$ cat src/rtl/dwc_downconv_wr_seq_if.sv
// dwc_downconv_wr_seq_if: command, slave AW/W and master W signals of the down-converter write sequencer
interface dwc_downconv_wr_seq_if #(
  parameter int ID_WIDTH   = 1,
  parameter int ADDR_WIDTH = 32
);
  logic                  hold_reg_empty;
  logic                  hold_get_next_data;
  logic [ADDR_WIDTH-1:0] cmd_addr;
  logic [ID_WIDTH-1:0]   cmd_id;
  logic [2:0]            cmd_size;
  logic [7:0]            slaveLen_M1;
  logic                  SLAVE_AWVALID;
  logic                  SLAVE_AWREADY;
  logic [ADDR_WIDTH-1:0] SLAVE_AWADDR;
  logic [7:0]            SLAVE_AWLEN;
  logic [2:0]            SLAVE_AWSIZE;
  logic [ID_WIDTH-1:0]   SLAVE_AWID;
  logic                  MASTER_WVALID;
  logic                  MASTER_WREADY;
  logic                  SLAVE_WVALID;
  logic                  SLAVE_WREADY;
  logic                  SLAVE_WLAST;
  logic [5:0]            lane_offset;

  modport master (
    input  hold_reg_empty, cmd_addr, cmd_id, cmd_size, slaveLen_M1,
           SLAVE_AWREADY, MASTER_WVALID, SLAVE_WREADY,
    output hold_get_next_data, SLAVE_AWVALID, SLAVE_AWADDR, SLAVE_AWLEN,
           SLAVE_AWSIZE, SLAVE_AWID, MASTER_WREADY, SLAVE_WVALID,
           SLAVE_WLAST, lane_offset
  );

  modport slave (
    output hold_reg_empty, cmd_addr, cmd_id, cmd_size, slaveLen_M1,
           SLAVE_AWREADY, MASTER_WVALID, SLAVE_WREADY,
    input  hold_get_next_data, SLAVE_AWVALID, SLAVE_AWADDR, SLAVE_AWLEN,
           SLAVE_AWSIZE, SLAVE_AWID, MASTER_WREADY, SLAVE_WVALID,
           SLAVE_WLAST, lane_offset
  );
endinterface

$ cat src/rtl/dwc_downconv_wr_seq.sv
// dwc_downconv_wr_seq: issues slave AW per command and slices each wide master W beat into narrow slave beats
module dwc_downconv_wr_seq #(
  parameter int ID_WIDTH     = 1,
  parameter int ADDR_WIDTH   = 32,
  parameter int MASTER_BYTES = 8
) (
  input logic                   ACLK,
  input logic                   sysReset,
  dwc_downconv_wr_seq_if.master bus
);
  typedef enum logic [1:0] {IDLE, AW, DATA} state_t;
  state_t                state;
  logic                  aw_valid;
  logic [ADDR_WIDTH-1:0] aw_addr;
  logic [7:0]            aw_len;
  logic [2:0]            aw_size;
  logic [ID_WIDTH-1:0]   aw_id;
  logic [5:0]            lane;
  logic [7:0]            beat;
  logic [6:0]            step;
  logic [6:0]            sum;
  logic [5:0]            cmd_step;
  logic [5:0]            start_off;
  logic                  in_data;
  logic                  wlast;
  logic                  w_hs;
  logic                  load;

  assign in_data   = state == DATA;
  assign step      = 7'(1) << aw_size;
  assign sum       = {1'b0, lane} + step;
  assign wlast     = in_data & (beat == aw_len);
  assign w_hs      = in_data & bus.MASTER_WVALID & bus.SLAVE_WREADY;
  // a 64-byte step wraps cmd_step to 0, which correctly yields a zero start offset
  assign cmd_step  = 6'(1) << bus.cmd_size;
  assign start_off = bus.cmd_addr[5:0] & 6'(MASTER_BYTES - 1) & ~(cmd_step - 6'd1);
  // a command is taken from IDLE, or directly on the closing WLAST so back-to-back bursts skip IDLE
  assign load      = !sysReset & !bus.hold_reg_empty & ((state == IDLE) | (w_hs & wlast));

  assign bus.hold_get_next_data = load;
  assign bus.SLAVE_AWVALID      = aw_valid;
  assign bus.SLAVE_AWADDR       = aw_addr;
  assign bus.SLAVE_AWLEN        = aw_len;
  assign bus.SLAVE_AWSIZE       = aw_size;
  assign bus.SLAVE_AWID         = aw_id;
  assign bus.lane_offset        = lane;
  assign bus.SLAVE_WVALID       = in_data & bus.MASTER_WVALID;
  assign bus.SLAVE_WLAST        = wlast;
  assign bus.MASTER_WREADY      = in_data & bus.SLAVE_WREADY & (wlast | (sum >= 7'(MASTER_BYTES)));

  // command load, AW handshake and per-beat slice stepping
  always_ff @(posedge ACLK or posedge sysReset) begin
    if (sysReset) begin
      state    <= IDLE;
      aw_valid <= 1'b0;
      aw_addr  <= '0;
      aw_len   <= '0;
      aw_size  <= '0;
      aw_id    <= '0;
      lane     <= '0;
      beat     <= '0;
    end else if (load) begin
      state    <= AW;
      aw_valid <= 1'b1;
      aw_addr  <= bus.cmd_addr;
      aw_len   <= bus.slaveLen_M1;
      aw_size  <= bus.cmd_size;
      aw_id    <= bus.cmd_id;
      lane     <= start_off;
      beat     <= '0;
    end else if (state == AW && bus.SLAVE_AWREADY) begin
      state    <= DATA;
      aw_valid <= 1'b0;
    end else if (w_hs) begin
      beat  <= beat + 8'd1;
      lane  <= 6'(sum & 7'(MASTER_BYTES - 1));
      state <= wlast ? IDLE : DATA;
    end
  end
endmodule

$ cat src/flat_wrapper.sv
// flat-port wrapper written by rule: the top's interface ports become plain ports
module dwc_downconv_wr_seq_flat 
#(
  parameter int ID_WIDTH     = 1,
  parameter int ADDR_WIDTH   = 32,
  parameter int MASTER_BYTES = 8
)
  (ACLK, sysReset, bus_hold_reg_empty, bus_cmd_addr, bus_cmd_id, bus_cmd_size, bus_slaveLen_M1, bus_SLAVE_AWREADY, bus_MASTER_WVALID, bus_SLAVE_WREADY, bus_hold_get_next_data, bus_SLAVE_AWVALID, bus_SLAVE_AWADDR, bus_SLAVE_AWLEN, bus_SLAVE_AWSIZE, bus_SLAVE_AWID, bus_MASTER_WREADY, bus_SLAVE_WVALID, bus_SLAVE_WLAST, bus_lane_offset);
  dwc_downconv_wr_seq_if #(.ID_WIDTH(ID_WIDTH), .ADDR_WIDTH(ADDR_WIDTH)) bus_i ();
  input logic ACLK;
  input logic sysReset;
  input wire logic [$bits(bus_i.hold_reg_empty)-1:0] bus_hold_reg_empty;
  input wire logic [$bits(bus_i.cmd_addr)-1:0] bus_cmd_addr;
  input wire logic [$bits(bus_i.cmd_id)-1:0] bus_cmd_id;
  input wire logic [$bits(bus_i.cmd_size)-1:0] bus_cmd_size;
  input wire logic [$bits(bus_i.slaveLen_M1)-1:0] bus_slaveLen_M1;
  input wire logic [$bits(bus_i.SLAVE_AWREADY)-1:0] bus_SLAVE_AWREADY;
  input wire logic [$bits(bus_i.MASTER_WVALID)-1:0] bus_MASTER_WVALID;
  input wire logic [$bits(bus_i.SLAVE_WREADY)-1:0] bus_SLAVE_WREADY;
  output wire logic [$bits(bus_i.hold_get_next_data)-1:0] bus_hold_get_next_data;
  output wire logic [$bits(bus_i.SLAVE_AWVALID)-1:0] bus_SLAVE_AWVALID;
  output wire logic [$bits(bus_i.SLAVE_AWADDR)-1:0] bus_SLAVE_AWADDR;
  output wire logic [$bits(bus_i.SLAVE_AWLEN)-1:0] bus_SLAVE_AWLEN;
  output wire logic [$bits(bus_i.SLAVE_AWSIZE)-1:0] bus_SLAVE_AWSIZE;
  output wire logic [$bits(bus_i.SLAVE_AWID)-1:0] bus_SLAVE_AWID;
  output wire logic [$bits(bus_i.MASTER_WREADY)-1:0] bus_MASTER_WREADY;
  output wire logic [$bits(bus_i.SLAVE_WVALID)-1:0] bus_SLAVE_WVALID;
  output wire logic [$bits(bus_i.SLAVE_WLAST)-1:0] bus_SLAVE_WLAST;
  output wire logic [$bits(bus_i.lane_offset)-1:0] bus_lane_offset;
  assign bus_i.hold_reg_empty = bus_hold_reg_empty;
  assign bus_i.cmd_addr = bus_cmd_addr;
  assign bus_i.cmd_id = bus_cmd_id;
  assign bus_i.cmd_size = bus_cmd_size;
  assign bus_i.slaveLen_M1 = bus_slaveLen_M1;
  assign bus_i.SLAVE_AWREADY = bus_SLAVE_AWREADY;
  assign bus_i.MASTER_WVALID = bus_MASTER_WVALID;
  assign bus_i.SLAVE_WREADY = bus_SLAVE_WREADY;
  assign bus_hold_get_next_data = bus_i.hold_get_next_data;
  assign bus_SLAVE_AWVALID = bus_i.SLAVE_AWVALID;
  assign bus_SLAVE_AWADDR = bus_i.SLAVE_AWADDR;
  assign bus_SLAVE_AWLEN = bus_i.SLAVE_AWLEN;
  assign bus_SLAVE_AWSIZE = bus_i.SLAVE_AWSIZE;
  assign bus_SLAVE_AWID = bus_i.SLAVE_AWID;
  assign bus_MASTER_WREADY = bus_i.MASTER_WREADY;
  assign bus_SLAVE_WVALID = bus_i.SLAVE_WVALID;
  assign bus_SLAVE_WLAST = bus_i.SLAVE_WLAST;
  assign bus_lane_offset = bus_i.lane_offset;
  dwc_downconv_wr_seq #(.ID_WIDTH(ID_WIDTH), .ADDR_WIDTH(ADDR_WIDTH), .MASTER_BYTES(MASTER_BYTES)) u_core (.ACLK(ACLK), .sysReset(sysReset), .bus(bus_i));
endmodule
$ cat config.mk
export PLATFORM = asap7
export DESIGN_NAME = dwc_downconv_wr_seq_flat
export DESIGN_NICKNAME = d
export VERILOG_FILES = /design/src/rtl/dwc_downconv_wr_seq_if.sv /design/src/rtl/dwc_downconv_wr_seq.sv /design/src/flat_wrapper.sv
export SDC_FILE = /design/constraint.sdc
export NUM_CORES = 1
export LEC_CHECK = 0
export BUFFER_PORTS_ARGS = -buffer_cell BUFx2_ASAP7_75t_R
export CAP_MARGIN = 5
export CORE_AREA = 2.5 2.5 12.8 13
export CORNER = TC
export DETAILED_ROUTE_END_ITERATION = 16
export DIE_AREA = 0 0 15.3 15.5
export GPL_ROUTABILITY_DRIVEN = 0
export GPL_TIMING_DRIVEN = 0
export PLACE_DENSITY_LB_ADDON = 0.1
export SYNTH_ARGS = -nofsm -noshare
export SYNTH_HDL_FRONTEND = slang
export SYNTH_SLANG_ARGS = --single-unit
export TNS_END_PERCENT = 5
$ cat constraint.sdc
# times in ps, capacitances in fF
create_clock -name ACLK -period 340 [get_ports ACLK]
set_clock_uncertainty 15 [all_clocks]
set_input_delay 34 -clock ACLK [delete_from_list [all_inputs] [get_ports ACLK]]
set_output_delay 34 -clock ACLK [all_outputs]
set_load 5 [all_outputs]
# ---- Word-level counts from Yosys, hierarchy flattened
# Cells that the tools add are included.
# W data, S select, Z words.
dict set report totals {
  word_cells 50
  inputBits 50
  regBits 61
  out_inout_bits 55
}
dict set report op_classes {
  eq_ne 4
  shifts 2
  n_addsub 3
  reduce_logical 8
  n_lt_le_gt_ge 1
  mux 12
  bitwise 12
}
# cell count
set op_table {}
lappend op_table {{$mux W8} 3}
lappend op_table {{$mux W6} 3}
lappend op_table {{$add A8 B1 Y8 const B} 1}
lappend op_table {{$and A1 B1 Y1} 8}
lappend op_table {{$eq A8 B8 Y1} 1}
lappend op_table {{$mux W2} 4}
lappend op_table {{$add A6 B7 Y7} 1}
lappend op_table {{$ge A7 B4 Y1 const B} 1}
lappend op_table {{$shl A1 B3 Y7 const A} 1}
lappend op_table {{$and A3 B6 Y6} 1}
lappend op_table {{$not A6 Y6} 1}
lappend op_table {{$shl A1 B3 Y6 const A} 1}
lappend op_table {{$sub A6 B1 Y6 const B} 1}
lappend op_table {{$reduce_bool A2 Y1} 2}
lappend op_table {{$reduce_bool A3 Y1} 1}
lappend op_table {{$eq A2 B1 Y1 const B} 1}
lappend op_table {{$eq A2 B2 Y1 const B} 1}
lappend op_table {{$logic_not A1 Y1} 2}
lappend op_table {{$logic_not A2 Y1} 1}
lappend op_table {{$mux W1} 2}
lappend op_table {{$ne A2 B2 Y1 const B} 1}
lappend op_table {{$or A1 B1 Y1} 2}
lappend op_table {{$reduce_and A2 Y1} 1}
lappend op_table {{$logic_and A1 B1 Y1} 1}

# ---- Depth between registers and ports, before layout
# Gate-level depths: netlist (run 1).
dict set report logic_depth {
  depth_word 8
  depth_mapped 9
  mapped_depth_nobuf 7
}

# ---- Least setup slack after synthesis (run 1)
# Ideal clock, no wire load.
dict set report synth_path {
  kind {register to register}
  startpoint {register u_core.beat[0]}
  endpoint {register u_core.aw_addr[0] (netlist: u_core.bus.SLAVE_AWADDR[0])}
  n_path_buf 2
  t_arrival_ps 338.6
  synth_period_minus_slack_ps 372.3
  setup_time_ps 18.7
  path_stages_with_launch 10
  required_time_ps 306.3
  slack_ps -32.3
  path_cell_list {DFFASRHQNx1 > XOR2x2 > AO221x1 > OR4x1 > OR5x1 > AND2x4 > INVx4 > BUFx12f > BUFx12f > AO21x2}
}
dict set report synth_via {
  elab_chain_len 5
}
# item line_no
set synth_lines {}
lappend synth_lines {{start, declared} dwc_downconv_wr_seq.sv:19} ;# logic [7:0] beat;
lappend synth_lines {{start signal, assigned} dwc_downconv_wr_seq.sv:75} ;# beat <= beat + 8'd1;
lappend synth_lines {{$eq A8 B8 Y1} dwc_downconv_wr_seq.sv:32} ;# assign wlast = in_data & (beat == aw_len);
lappend synth_lines {{$and A1 B1 Y1} dwc_downconv_wr_seq.sv:32}
lappend synth_lines {{$and A1 B1 Y1} dwc_downconv_wr_seq.sv:38} ;# assign load = !sysReset & !bus.hold_reg_empty & ((state == IDLE) | (w_hs & wlast));
lappend synth_lines {{$or A1 B1 Y1} dwc_downconv_wr_seq.sv:38}
lappend synth_lines {{$and A1 B1 Y1} dwc_downconv_wr_seq.sv:38}
lappend synth_lines {{net bus_hold_get_next_data} flat_wrapper.sv:20} ;# output wire logic [$bits(bus_i.hold_get_next_data)-1:0] bus_hold_get_next_data;
lappend synth_lines {{end signal, assigned} dwc_downconv_wr_seq.sv:65} ;# aw_addr <= bus.cmd_addr;
lappend synth_lines {{end, declared} dwc_downconv_wr_seq.sv:14} ;# logic [ADDR_WIDTH-1:0] aw_addr;
# The timed path passes the listed nets, and every way through them passes these cells.
# A chain may end at the register's enable or synchronous reset.

# ---- Final worst setup path (run 1)
dict set report layout_path {
  startpoint {register u_core.aw_len[0] (netlist: u_core.bus.SLAVE_AWLEN[0])}
  endpoint {output bus_hold_get_next_data}
}
dict set report layout_via {
  elab_chain_len 5
}
# item line_no
set layout_lines {}
lappend layout_lines {{start, declared} dwc_downconv_wr_seq.sv:15} ;# logic [7:0] aw_len;
lappend layout_lines {{start signal, assigned} dwc_downconv_wr_seq.sv:66} ;# aw_len <= bus.slaveLen_M1;
lappend layout_lines {{$eq A8 B8 Y1} dwc_downconv_wr_seq.sv:32}
lappend layout_lines {{$and A1 B1 Y1} dwc_downconv_wr_seq.sv:32}
lappend layout_lines {{$and A1 B1 Y1} dwc_downconv_wr_seq.sv:38}
lappend layout_lines {{$or A1 B1 Y1} dwc_downconv_wr_seq.sv:38}
lappend layout_lines {{$and A1 B1 Y1} dwc_downconv_wr_seq.sv:38}
lappend layout_lines {{end, declared} flat_wrapper.sv:20}
# Every way passes these cells.

==> results of run 1 <==
-- critical path, delay by kind of cell, from the launching register on --
kind            cells  cell delay, ps
flops               1              69
simple gates        3             123
compound gates      1              30
buf+inv             4              56
xor+xnor            1              33
-- layout by cell type, fill, tap and decap left out, types with 2 or more instances in the layout --
master / count
NAND2x1: 9
OR3x1: 5
BUFx12f: 3
TIELOx1: 3
AO21x2: 19
INVx2: 2
OR5x1: 3
AND2x2: 2
AO21x1: 30
BUFx2: 214
OR4x1: 3
DFFASRHQNx1: 58
XNOR2x2: 4
BUFx10: 2
TIEHIx1: 58
BUFx8: 3
OAI21x1: 3
AND3x1: 57
BUFx6f: 9
NOR2x1: 3
OA211x2: 2
XOR2x2: 8
BUFx3: 15
AND4x1: 5
INVx1: 55
-- stage by stage --
stage	cells	utilization, %	total power (W)	worst slack, ps	cell area [um^2]
2_1_floorplan	355	-	0.000392	-27.3	44.9
3_3_place_gp	532	51.7	0.000437	-77.0	54.5
3_5_place_dp	533	52.1	0.000439	-76.9	54.8
4_1_cts	650	61.5	0.000620	-88.1	64.8
5_1_grt	660	62.3	0.000650	-101	65.6
6_report	660	62.3	0.000626	-84.6	65.6
-- state kept, by name, indices dropped and copies added, names as in the netlist --
register / flops
u_core.beat: 8
u_core.bus.SLAVE_AWADDR: 32
u_core.bus.SLAVE_AWID: 1
u_core.bus.SLAVE_AWLEN: 8
u_core.bus.SLAVE_AWSIZE: 3
u_core.bus.SLAVE_AWVALID: 1
u_core.bus.lane_offset: 3
u_core.state: 2
-- worst max-delay path by stage --
stage | from | to | slack, ps | cells after the start
2_1_floorplan | u_core.beat[3] | u_core.bus.SLAVE_AWADDR[0] | -27 | 9
3_3_place_gp | u_core.beat[3] | bus_hold_get_next_data | -77 | 9
3_5_place_dp | u_core.beat[3] | bus_hold_get_next_data | -77 | 9
4_1_cts | u_core.beat[2] | bus_hold_get_next_data | -88 | 9
5_1_grt | u_core.bus.SLAVE_AWLEN[0] | bus_hold_get_next_data | -101 | 9
6_report | u_core.bus.SLAVE_AWLEN[0] | bus_hold_get_next_data | -85 | 9
-- layout make-up --
| class | instances | area share (%) |
|---|---|---|
| tie cells | 61 | 4.07 |
| multi-input cells | 160 | 24.1 |
| plain buffers | 18 | 3.47 |
| inverters | 58 | 3.98 |
| clock buffers | 16 | 2.65 |
| well taps | 76 | 3.38 |
| flip-flops and latches | 58 | 33.5 |
| repair buffers | 213 | 24.8 |
-- repair_timing --
item | CTS | global route
endpoints found under the hold margin | 75 | 6
gates resized for setup | 26 | 1
pin swaps | 19 | 7
hold buffers | 91 | 6
setup endpoints to repair | 54 | 54
setup buffers | 9 | 4
gates cloned | 1 | 0
-- power breakdown --
group	internal [W]	switching, W
clock network	0.0000857	0.0000715
logic	0.000134	0.000113
registers	0.000195	0.0000264
-- per-layer routing --
metal / vias up / wire [um] / share of wire, %
M4: 56 / 167 / 14
M1: 1468 / - / -
M5: 0 / 58 / 4.8
M6: 0 / 0 / 0
M2: 2078 / 444 / 37
M7: - / 0 / 0
M3: 263 / 540 / 45
-- cell families (layout without fill, tap and decap cells) --
kind of cell,after synthesis,after routing,share of synthesized area (%)
simple gates,89,89,19.0
buf+inv,76,305,10.4
compound gates,58,58,13.4
flops,58,58,52.0
xor+xnor,12,12,4.55
other cells,2,61,0.207
fa+ha+maj,1,1,0.482
==> results.ini, run 1 <==
[logic_synthesis]
synth.cell_area_um2=42.3
synth.yosys.seq_area_share_pct=52.0
yosys.cell_types.count=30
syn_inst=296
synth.area.top_cells=DFFASRHQNx1, AND3x1, AO21x1, INVx1, AO21x2
synth_common_cells=DFFASRHQNx1, AND3x1, INVx1
async_flop_share_pct=100
synth_top_cell_by_area=DFFASRHQNx1
ys_ff_latch=58
synth_ff_type=DFFASRHQNx1
yosysTopAreaCellShare_pct=52.0
post-synth-top-count-cell=DFFASRHQNx1
avgSynthCellArea_um2=0.143
synth_warnings=1

[detailed_routing]
dr.pass1.iters=4
vias=3865
drtIter0Drc=86
routed_wl_mm=1.21
drc=0
viasPerCell=5.86
ant_nets=0
wire_per_inst_um=1.83

[timing]
slew_viol_final=0
rsz0062_at_grt=yes
fin_crit_ps=425
period_share_pct=125
fmax_ghz=2.36
worst_pin_slew_ps=138
whs_ps=4.02
layout_setup_ws_ps=-84.6
final-setup-viol-count=50
hold_viol_final=0
maxSlewHeadroom_pct=57.0
finalSetupTns_ps=-1482

[die]
initial_core_util_pct=40.2
core_um2=105
std_cell_rows=38
die-area_um2=237
die_h_um=15.5
die_w_um=15.3
io_pins=105

[hold_path]
hold_class=in -> async

[global_route]
grt_pass1_wl_mm=1.85
m4_usage_pct=4.02
grt_pass1_vias=3539
use_m2_pct=12.7
use_m3_pct=11.0
grt_start_max_net_pins=31
grt_busiest_layer=M2
gr-usage-all-layers_pct=6.10
grt_overflow=0

[setup_path]
r2r_cells=10
criticalPathCategory=reg -> out
rr_endpoint=u_core.bus.SLAVE_AWADDR[7]
cp_slowest_cell=DFFASRHQNx1
crit_top_cell=BUFx12f
reg2reg_from=u_core.bus.SLAVE_AWLEN[0]
crit_path_max_fanout=3
worst_setup_path_end_kind=primary output
crit_path_cell_trace=XOR2x2 > AO221x1 > OR4x1 > OR5x1 > AND2x4 > INVx4 > BUFx12f > BUFx12f > BUFx12f
slowest_delay_ps=69
r2r_setup_slack_ps=-50
crit_required_ps=291
crit_arrival_ps=376
start_kind=flip-flop

[layout]
areaGrowthSynthToFinish_pct=55.0
fill_cells=569
seq_area_um2=22.0
drive_above_1_share_pct=49.3
antenna_cells=0
multi_input_area_um2=15.8
fin_nets=630

[clock_network]
clock_latency_ps=63
clk_pin_slew_ps=30
numCtsBuffers=9
cts_root_buf=BUFx2
cts.sinks=58
cts-htree-levels=3
cts_tree=built
clockBufferDepth=2

[pwr]
leakage_nw=53.2
ir_worst_vdd_mv=3.65
powerDensity_nw_per_um2=9540

[place]
dp_hpwl_um=858
port_buffers=101

[status]
failed_checks=negative setup slack
status=finished, violations left

[run]
drv_cap=0

Note: power is estimated with default switching activity, not from simulation.
==> inputs of run 2 (changes only) <==
--- a/config.mk
+++ b/config.mk
@@ -7,13 +7,14 @@
 export LEC_CHECK = 0
 export BUFFER_PORTS_ARGS = -buffer_cell BUFx2_ASAP7_75t_R
 export CAP_MARGIN = 5
-export CORE_AREA = 2.5 2.5 12.8 13
+export CORE_AREA = 2.5 2.5 11.2 14.9
 export CORNER = TC
 export DETAILED_ROUTE_END_ITERATION = 16
-export DIE_AREA = 0 0 15.3 15.5
+export DIE_AREA = 0 0 13.7 17.4
 export GPL_ROUTABILITY_DRIVEN = 0
 export GPL_TIMING_DRIVEN = 0
 export PLACE_DENSITY_LB_ADDON = 0.1
+export SETUP_SLACK_MARGIN = 30.0
 export SYNTH_ARGS = -nofsm -noshare
 export SYNTH_HDL_FRONTEND = slang
 export SYNTH_SLANG_ARGS = --single-unit
==> constraint.sdc (replaced) <==
# times in ps, capacitances in fF
create_clock -name ACLK -period 410 [get_ports ACLK]
set_clock_uncertainty 15 [all_clocks]
set_input_delay 41 -clock ACLK [delete_from_list [all_inputs] [get_ports ACLK]]
set_output_delay 41 -clock ACLK [all_outputs]
set_load 5 [all_outputs]
==> run 2 against run 1 <==
  * Sequential cell count is the same
  * Routed wire length shrank 2.6%
  * Worst setup slack improved by 68 ps
  * Utilization decreased by 1.9 points
  * Hold slack gained 0.35 ps
  * First-iteration DRC count grew 21%
  * Largest power group unchanged
  * Clock power is 13% lower
  * Sequential power decreased by 17%
  * Sequential share of layout area increased by 1.2 points
  * The flow still finishes with violations (negative setup slack)
==> results.ini, run 2 (synthesis gave the netlist of run 1 again) <==
[layout]
stdcell_area_um2=63.4  ; -3.4%
layout_commonest_cell=BUFx2
antenna_cells=0  ; unchanged
final_util_pct=60.4  ; -1.9 points
final_cell_mix=BUFx2, DFFASRHQNx1, TIEHIx1
final_cells=644  ; -2.4%
multi_input_area_um2=15.8  ; unchanged
drive_above_1_share_pct=46.4  ; -2.9 points
fin_nets=600  ; -4.8%
seq_area_um2=22.0  ; unchanged
fill_cells=589  ; +3.5%
areaGrowthSynthToFinish_pct=49.8
largest_register_ff_count=32  ; unchanged

[detailed_routing]
drc=0  ; unchanged
viasPerCell=5.61  ; -4.1%
wire_per_inst_um=1.83  ; -0.22%
dr.pass1.iters=4  ; unchanged
drtIter0Drc=104  ; +21%
ant_nets=0  ; unchanged
vias=3616  ; -6.4%
routed_wl_mm=1.18  ; -2.6%

[place]
dpl-instance-area_um2=55.2  ; +0.74%
dp.cells=547  ; +2.6%
port_buffers=101  ; unchanged
dp_hpwl_um=869  ; +1.3%

[run]
drv_cap=0  ; unchanged

[setup_path]
slowest_delay_ps=70  ; about the same
start_kind=flip-flop
crit_path_cell_trace=XOR2x2 > OR3x1 > OR3x1 > OR5x1 > AND2x4 > INVx4 > BUFx12f > BUFx12f > BUFx12f
rr_endpoint=u_core.bus.SLAVE_AWADDR[11]
criticalPathCategory=reg -> out
reg2reg_from=u_core.beat[3]
cp_slowest_cell=DFFASRHQNx1
crit_required_ps=354  ; +63 ps
r2r_setup_slack_ps=24  ; +74 ps
path_buf_inv=4  ; unchanged
worst_setup_path_end_kind=primary output
crit_top_cell=BUFx12f
r2r_cells=10  ; unchanged
crit_arrival_ps=371  ; -5 ps
crit_path_max_fanout=3  ; unchanged
cpLargestDelayFamily=simple AND/OR/NAND/NOR gates

[global_route]
grt_pass1_vias=3481  ; -1.6%
grt_overflow=0  ; unchanged
grt_start_max_net_pins=32  ; +3.2%
gr-usage-all-layers_pct=5.95  ; -0.14 points
grt_pass1_wl_mm=1.82  ; -1.4%

[timing]
hold_viol_final=0  ; unchanged
rsz0062_at_grt=yes
final-setup-viol-count=1  ; -98%
whs_ps=4.37  ; +0.351 ps
maxSlewHeadroom_pct=60.3  ; +3.2 points
period_share_pct=104
fmax_ghz=2.34
worst_pin_slew_ps=127  ; -10.4 ps
slew_viol_final=0  ; unchanged
layout_setup_ws_ps=-17.0  ; +67.6 ps
fin_crit_ps=427

[hold_path]
min-delay-start=bus_cmd_size[0]
min_path_cells=3
hold_class=in -> reg
hold_path_end=u_core.bus.SLAVE_AWSIZE[0]

[clock_network]
clock_latency_ps=61  ; -2 ps
cts.sinks=58  ; unchanged
clockBufferDepth=2  ; unchanged
cts_tree=built
numCtsBuffers=9  ; unchanged
cts-htree-levels=3  ; unchanged
clk_pin_slew_ps=20  ; -10 ps
cts_root_buf=BUFx4

[die]
die_w_um=13.7  ; -10%
io_pins=105  ; unchanged
core_um2=105  ; -0.28%
std_cell_rows=45  ; +18%
die_h_um=17.4  ; +12%
die-area_um2=238  ; +0.52%
initial_core_util_pct=40.3  ; +0.11 points

[pwr]
leakage_nw=49.1  ; -7.6%
powerDensity_nw_per_um2=8180  ; -14%
ir_worst_vdd_mv=2.08  ; -43%

[status]
failed_checks=negative setup slack
status=finished, violations left

-- run 2: changes by cell type in the layout (fill, tap and decap cells not counted), sizes merged --
cell	previous run	this run
INV	58	59
BUF	247	216
-- run 2: how the worst max path moves through the flow --
stage / from / end / slack, ps / depth (start not counted)
after floorplan: u_core.beat[0] / bus_hold_get_next_data / 36 / 8
after global placement: u_core.beat[3] / bus_hold_get_next_data / -13 / 9
after detailed placement: u_core.beat[3] / bus_hold_get_next_data / -14 / 9
after CTS: u_core.beat[0] / bus_hold_get_next_data / -25 / 9
after global routing: u_core.bus.SLAVE_AWLEN[0] / bus_hold_get_next_data / -30 / 9
final: u_core.beat[3] / bus_hold_get_next_data / -17 / 9
-- run 2: power by group --
| group | internal [W] | switching [W] | total (W) |
|---|---|---|---|
| logic | 0.000105 | 0.0000934 | 0.000199 |
| clock network | 0.0000773 | 0.0000590 | 0.000136 |
| registers | 0.000162 | 0.0000214 | 0.000183 |
-- run 2: cell type report --
cell class	instances	area share, %
Sequential cell	58	34.7
Multi-Input combinational cell	160	25.0
Timing Repair Buffer	183	22.0
Tie cell	61	4.21
Tap cell	90	4.14
Inverter	58	4.10
Buffer	18	2.92
Clock buffer	15	2.78
Clock inverter	1	0.115
-- run 2: worst reg2reg max path, stage delays in order (launching register included) --
cell	delay, ps
DFFASRHQNx1	70
XOR2x2	33
OR3x1	30
OR3x1	39
OR5x1	54
AND2x4	27
INVx4	9
BUFx12f	16
BUFx3	27
BUFx4f	27
AO21x2	22
-- run 2: timing repair --
item,4_1_cts,5_1_grt
hold buffers,65,6
endpoints found under the hold margin,73,6
pin swaps,3,3
setup buffers,9,0
endpoints found under the setup margin,42,22
cloned,1,0
gates resized for setup,7,1
-- run 2: metrics by stage --
stage	power, W	setup TNS [ps]	setup slack (ps)
floorplan	0.000325	0	35.9
global placement	0.000363	-13.1	-13.1
detailed placement	0.000365	-14.3	-14.3
CTS	0.000521	-24.9	-24.9
global route	0.000538	-30.0	-30.0
finish	0.000519	-17.0	-17.0
-- run 2: layer usage --
metal,track usage (%),vias to the layer above,wire length (um)
M3,11.0,225,532
M5,3.16,2,85
M1,-,1408,-
M7,0,-,0
M2,11.5,1921,420
M4,3.77,60,140
M6,0,0,0
